`src/rtl/led_word_scanner.sv`:
```
// led_word_scanner: byte-serial LED display of a 32-bit register tap with a
// sticky, blinking error indicator.
//
// A coherent snapshot of value_in is taken at each frame start. One byte is
// shown at a time on led_data, with its index on led_sel. Each byte stays up
// for DWELL_CYCLES clocks. led_err blinks with a half-period of BLINK_CYCLES
// while a latched bus error is pending.
//
// Ports:
//   clk       system clock, rising edge
//   rst       synchronous reset, active-high
//   value_in  word to display (sampled only at frame start)
//   err_in    bus-error flag (level or pulse), sets the sticky error
//   err_clr   clears the sticky error (a simultaneous err_in wins)
//   hold      freezes the scan position; error logic keeps running
//   led_data  displayed byte
//   led_sel   index of the displayed byte (0 = bits 7:0)
//   led_err   blinking sticky error indicator
module led_word_scanner #(
    parameter int unsigned DWELL_CYCLES = 50_000_000,
    parameter int unsigned BLINK_CYCLES = 25_000_000
) (
    input  logic        clk,
    input  logic        rst,
    input  logic [31:0] value_in,
    input  logic        err_in,
    input  logic        err_clr,
    input  logic        hold,
    output logic [7:0]  led_data,
    output logic [1:0]  led_sel,
    output logic        led_err
);

    localparam int unsigned DW = (DWELL_CYCLES > 1) ? $clog2(DWELL_CYCLES) : 1;
    localparam int unsigned BW = (BLINK_CYCLES > 1) ? $clog2(BLINK_CYCLES) : 1;
    localparam logic [DW-1:0] DWELL_LAST = DW'(DWELL_CYCLES - 1);
    localparam logic [BW-1:0] BLINK_LAST = BW'(BLINK_CYCLES - 1);

    logic [DW-1:0] dwell_cnt;
    logic [1:0]    idx;
    logic [31:0]   snapshot;
    logic          load_pending;
    logic [7:0]    cur_byte;

    logic          err_sticky;
    logic [BW-1:0] blink_cnt;
    logic          blink_phase;
    logic          err_sticky_n;
    logic [BW-1:0] blink_cnt_n;
    logic          blink_phase_n;

    // Byte of the snapshot selected by the current scan index.
    always_comb begin
        cur_byte = snapshot[{idx, 3'b000} +: 8];
    end

    // Scan position, snapshot capture and registered display outputs.
    // The initial load edge acts as a frame start, so dwell_cnt stays at 0 there
    // and byte 0 of the first frame gets its full dwell time.
    always_ff @(posedge clk) begin
        if (rst) begin
            dwell_cnt    <= '0;
            idx          <= 2'd0;
            snapshot     <= 32'd0;
            load_pending <= 1'b1;
            led_data     <= 8'd0;
            led_sel      <= 2'd0;
        end else begin
            led_data <= cur_byte;
            led_sel  <= idx;
            if (load_pending) begin
                snapshot     <= value_in;
                load_pending <= 1'b0;
            end else if (!hold) begin
                if (dwell_cnt == DWELL_LAST) begin
                    dwell_cnt <= '0;
                    idx       <= idx + 2'd1;
                    if (idx == 2'd3) begin
                        snapshot <= value_in;
                    end
                end else begin
                    dwell_cnt <= dwell_cnt + DW'(1);
                end
            end
        end
    end

    // Next state of the sticky error and its blink generator.
    always_comb begin
        err_sticky_n  = (err_sticky & ~err_clr) | err_in;
        blink_cnt_n   = '0;
        blink_phase_n = 1'b0;
        if (err_sticky_n) begin
            if (!err_sticky) begin
                blink_phase_n = 1'b1;
            end else if (blink_cnt == BLINK_LAST) begin
                blink_phase_n = ~blink_phase;
            end else begin
                blink_cnt_n   = blink_cnt + BW'(1);
                blink_phase_n = blink_phase;
            end
        end
    end

    // Error registers; led_err is registered from the same next-state values.
    always_ff @(posedge clk) begin
        if (rst) begin
            err_sticky  <= 1'b0;
            blink_cnt   <= '0;
            blink_phase <= 1'b0;
            led_err     <= 1'b0;
        end else begin
            err_sticky  <= err_sticky_n;
            blink_cnt   <= blink_cnt_n;
            blink_phase <= blink_phase_n;
            led_err     <= err_sticky_n & blink_phase_n;
        end
    end

endmodule

```
`config.mk`:
```
export PLATFORM = asap7
export DESIGN_NAME = led_word_scanner
export DESIGN_NICKNAME = d
export VERILOG_FILES = /design/src/rtl/led_word_scanner.sv
export SDC_FILE = /design/constraint.sdc
export NUM_CORES = 1
export LEC_CHECK = 0
export ABC_AREA = 1
export BUFFER_PORTS_ARGS = -buffer_cell BUFx2_ASAP7_75t_R
export CAP_MARGIN = 40
export CORE_MARGIN = 1.2
export CORE_UTILIZATION = 61
export CORNER = WC
export DETAILED_ROUTE_END_ITERATION = 8
export PLACE_DENSITY = 0.82
export SYNTH_ARGS = -nofsm -noshare
export SYNTH_HDL_FRONTEND = slang
export SYNTH_SLANG_ARGS = --single-unit
```
`constraint.sdc`:
```
# times in ps, capacitances in fF
create_clock -name clk -period 554 [get_ports clk]
set_clock_uncertainty 10 [all_clocks]
set_input_delay 110.8 -clock clk [delete_from_list [all_inputs] [get_ports clk]]
set_output_delay 110.8 -clock clk [all_outputs]
set_load 2 [all_outputs]
```
==> out/results.tsv <==
stage	metric	value	unit
floorplanning	die_area	198	um^2
clock_tree	cts_hold_buf	0	
layout	area_delta_synth_final	8.07	%
synth	synth_cells	654	
layout	final_common_cell	INVx1	
critical_path	cp-start-kind	flip-flop	
floorplanning	die_y	14.1	um
detailed_routing	vias	5290	
timing	setup_viol	0	
timing	fin_crit	486	ps
timing	timing.fmax	2060	MHz
critical_path	critPathLaunch	dwell_cnt[0]$_SDFFE_PP0P_	
clock_tree	clock_latency	98	ps
timing	slew_headroom	26.2	%
min_path	min_path_type	input pin to flip-flop	
timing	rsz0062_at_grt	no	
synth	ys_ff_latch	98	
synth	avgSynthCellArea	0.127	um^2
critical_path	timing.rr.start	dwell_cnt[0]$_SDFFE_PP0P_	
detailed_routing	postRouteAntennaNets	0	
power	internal-power	0.000244	W
clock_tree	htreeDepth	3	
detailed_routing	drc	0	
timing	post-route-period-util	87.7	%
floorplanning	core	132	um^2
placed_design	io_buffers	47	
detailed_routing	detail_route.vias_per_cell	6.73	
clock_tree	clock-sinks	98	
clock_tree	clk_path_buf_depth	2	
critical_path	rrSetupSlack	68	ps
clock_tree	cts_root_buf	BUFx4	
critical_path	cp.required	619	ps
synth	ys_seq_area_share	34.4	%
layout	most-common-layout-cells	INVx1, DFFHQNx1, NOR2x1	
synth	synth_fp_nets	691	
clock_tree	postCtsSetupBuffers	0	
layout	drive_above_1_share	25.2	%
run_status	outcome	finished clean	
floorplanning	rows	42	
clock_tree	ctsResizeCount	0	
power	clock_power_share	36.7	%
layout	nets	734	
synth	synth_cell_type_count	36	
clock_tree	cts.clk_slew.worst_paths	45	ps
power	p_leak	1030	nW
layout	diodes	0	
timing	final_max_slew_viol_count	0	
timing	fin_setup_tns	0	ps
detailed_routing	drt_iter0_markers	38	
power	switching_share	23.7	%
synth	netlist.area_leader.share	34.4	%
synth	ys_top_cells_by_area	DFFHQNx1, AOI21x1, NOR2x1	
placed_design	hpwl	1060	um
grt	grt_overflow_total	0	
timing	hold_viol_final	0	
power	p_sw	0.0000762	W
detailed_routing	wl	1380	um
critical_path	cp_max_fo	27	
synth	yosysWarnings	1	
synth	yosysTopAreaCell	DFFHQNx1	
critical_path	cp.arrival	550	ps
layout	n_fill_cell	654	
power	power_density	3580	nW/um^2
floorplanning	start_util	63.1	%
clock_tree	cts_tree	built	
critical_path	cp-end-kind	flip-flop	
job	max_cap_violations	0	
grt	grt_pass1_wl	2290	um
grt	track_usage	8.85	%
critical_path	crit_type	flip-flop to flip-flop	
power	peakVddDrop	0.00182	V
clock_tree	numCtsBuffers	9	
grt	grt_pass1_vias	5046	
power	comb_power_share	10.0	%
timing	tightest_slew	236	ps
placed_design	gp_congestion	0.527	
power	seq_power_share	53.3	%
detailed_routing	drt-pass1-iter-count	3	
synth	syn-cell-area	83.1	um^2
min_path	worstHoldStart	value_in[28]	
floorplanning	floorplan.io_pins	48	
power	finalPower	0.000322	W
detailed_routing	avgRoutedWirePerCell	1.75	um
grt	grt_max_degree	35	
floorplanning	die_x	14.1	um
## layout make-up
| cell class | instances | area [um^2] | area share, % |
|---|---|---|---|
| inverter | 109 | 4.94 | 5.50 |
| timing repair buffer | 57 | 4.33 | 4.82 |
| clock buffer | 15 | 2.26 | 2.52 |
| clock inverter | 1 | 0.102 | 0.114 |
| multi-input combinational | 422 | 47.1 | 52.5 |
| tap | 84 | 2.45 | 2.73 |
| sequential | 98 | 28.6 | 31.8 |
## cell usage after synthesis
cell type  number
NAND2x1        46
XOR2x2          5
AND4x1          6
AND3x4          7
NAND3x1        19
NOR3x1         11
INVx3           2
AO21x1         28
BUFx2          13
NAND3x2         1
NAND2x2         5
BUFx5           1
AOI211x1        1
INVx1         103
NOR2x2         33
OA22x2          8
BUFx3           2
AOI21x1        58
DFFHQNx1       98
NOR2x1         74
OR2x2           2
INVx2           3
OAI21x1        48
AND2x2         19
INVx4           1
XNOR2x2         5
OR3x1           4
BUFx4f          1
AND2x4          2
OA21x2          4
AND3x2          2
AND3x1         29
BUFx4           1
OA211x2         3
BUFx6f          7
OR4x1           2
## worst paths after layout
| kind | to | cells past startpoint |
|---|---|---|
| min reg2reg | dwell_cnt[5]$_SDFFE_PP0P_ | 1 |
| max | snapshot[6]$_SDFFE_PP0P_ | 9 |
| max reg2reg | snapshot[6]$_SDFFE_PP0P_ | 9 |
| min | snapshot[28]$_SDFFE_PP0P_ | 3 |
## state kept, by name (all words and copies together), names as in the netlist, 2 cells and up
signal,cells
led_sel,2
idx,2
dwell_cnt,26
snapshot,32
led_data,8
blink_cnt,25
## critical path, cell delays in order, from the launching register on
cell      delay [ps]
DFFHQNx1         109
NOR2x2            41
NAND3x2           36
INVx4             24
AND3x4            44
INVx2             12
OAI21x1           51
BUFx6f            69
OAI21x1           34
NOR2x2            20
## logic make-up after synthesis
kind of cell	after synthesis	synth area share (%)
XOR/XNOR	10	1.93
AO/OA/AOI/OAI	150	20.4
flip-flops	98	34.4
buffers and inverters	134	8.90
AND/OR/NAND/NOR	262	34.4
## power groups by stage
stage	Clock (W)	Sequential (W)	Combinational, W
detailed placement	0	0.000178	0.0000322
floorplan	0	0.000178	0.0000257
CTS	0.000119	0.000172	0.0000322
finish	0.000118	0.000171	0.0000320
global placement	0	0.000178	0.0000316
global route	0.000124	0.000172	0.0000338
## through the flow
step                area [um^2]  std cells  hold WS [ps]  utilization [%]  setup slack, ps
finish                     89.8        786          28.0             68.2             68.3
global route               89.8        786          21.8             68.2             54.9
CTS                        89.8        786          25.7             68.2             73.2
detailed placement         87.4        770          80.5             66.4             79.8
global placement           87.4        770          77.8             66.4             84.6
floorplan                  83.1        654          74.8                -              127
## metal layers
metal  wire length (um)  GRT usage (%)
M5                   51           2.48
M2                  536           19.3
M3                  699           18.6
M7                    0              0
M6                    0              0
M4                   91           2.60
No activity file was read; power rests on OpenSTA's default activity.
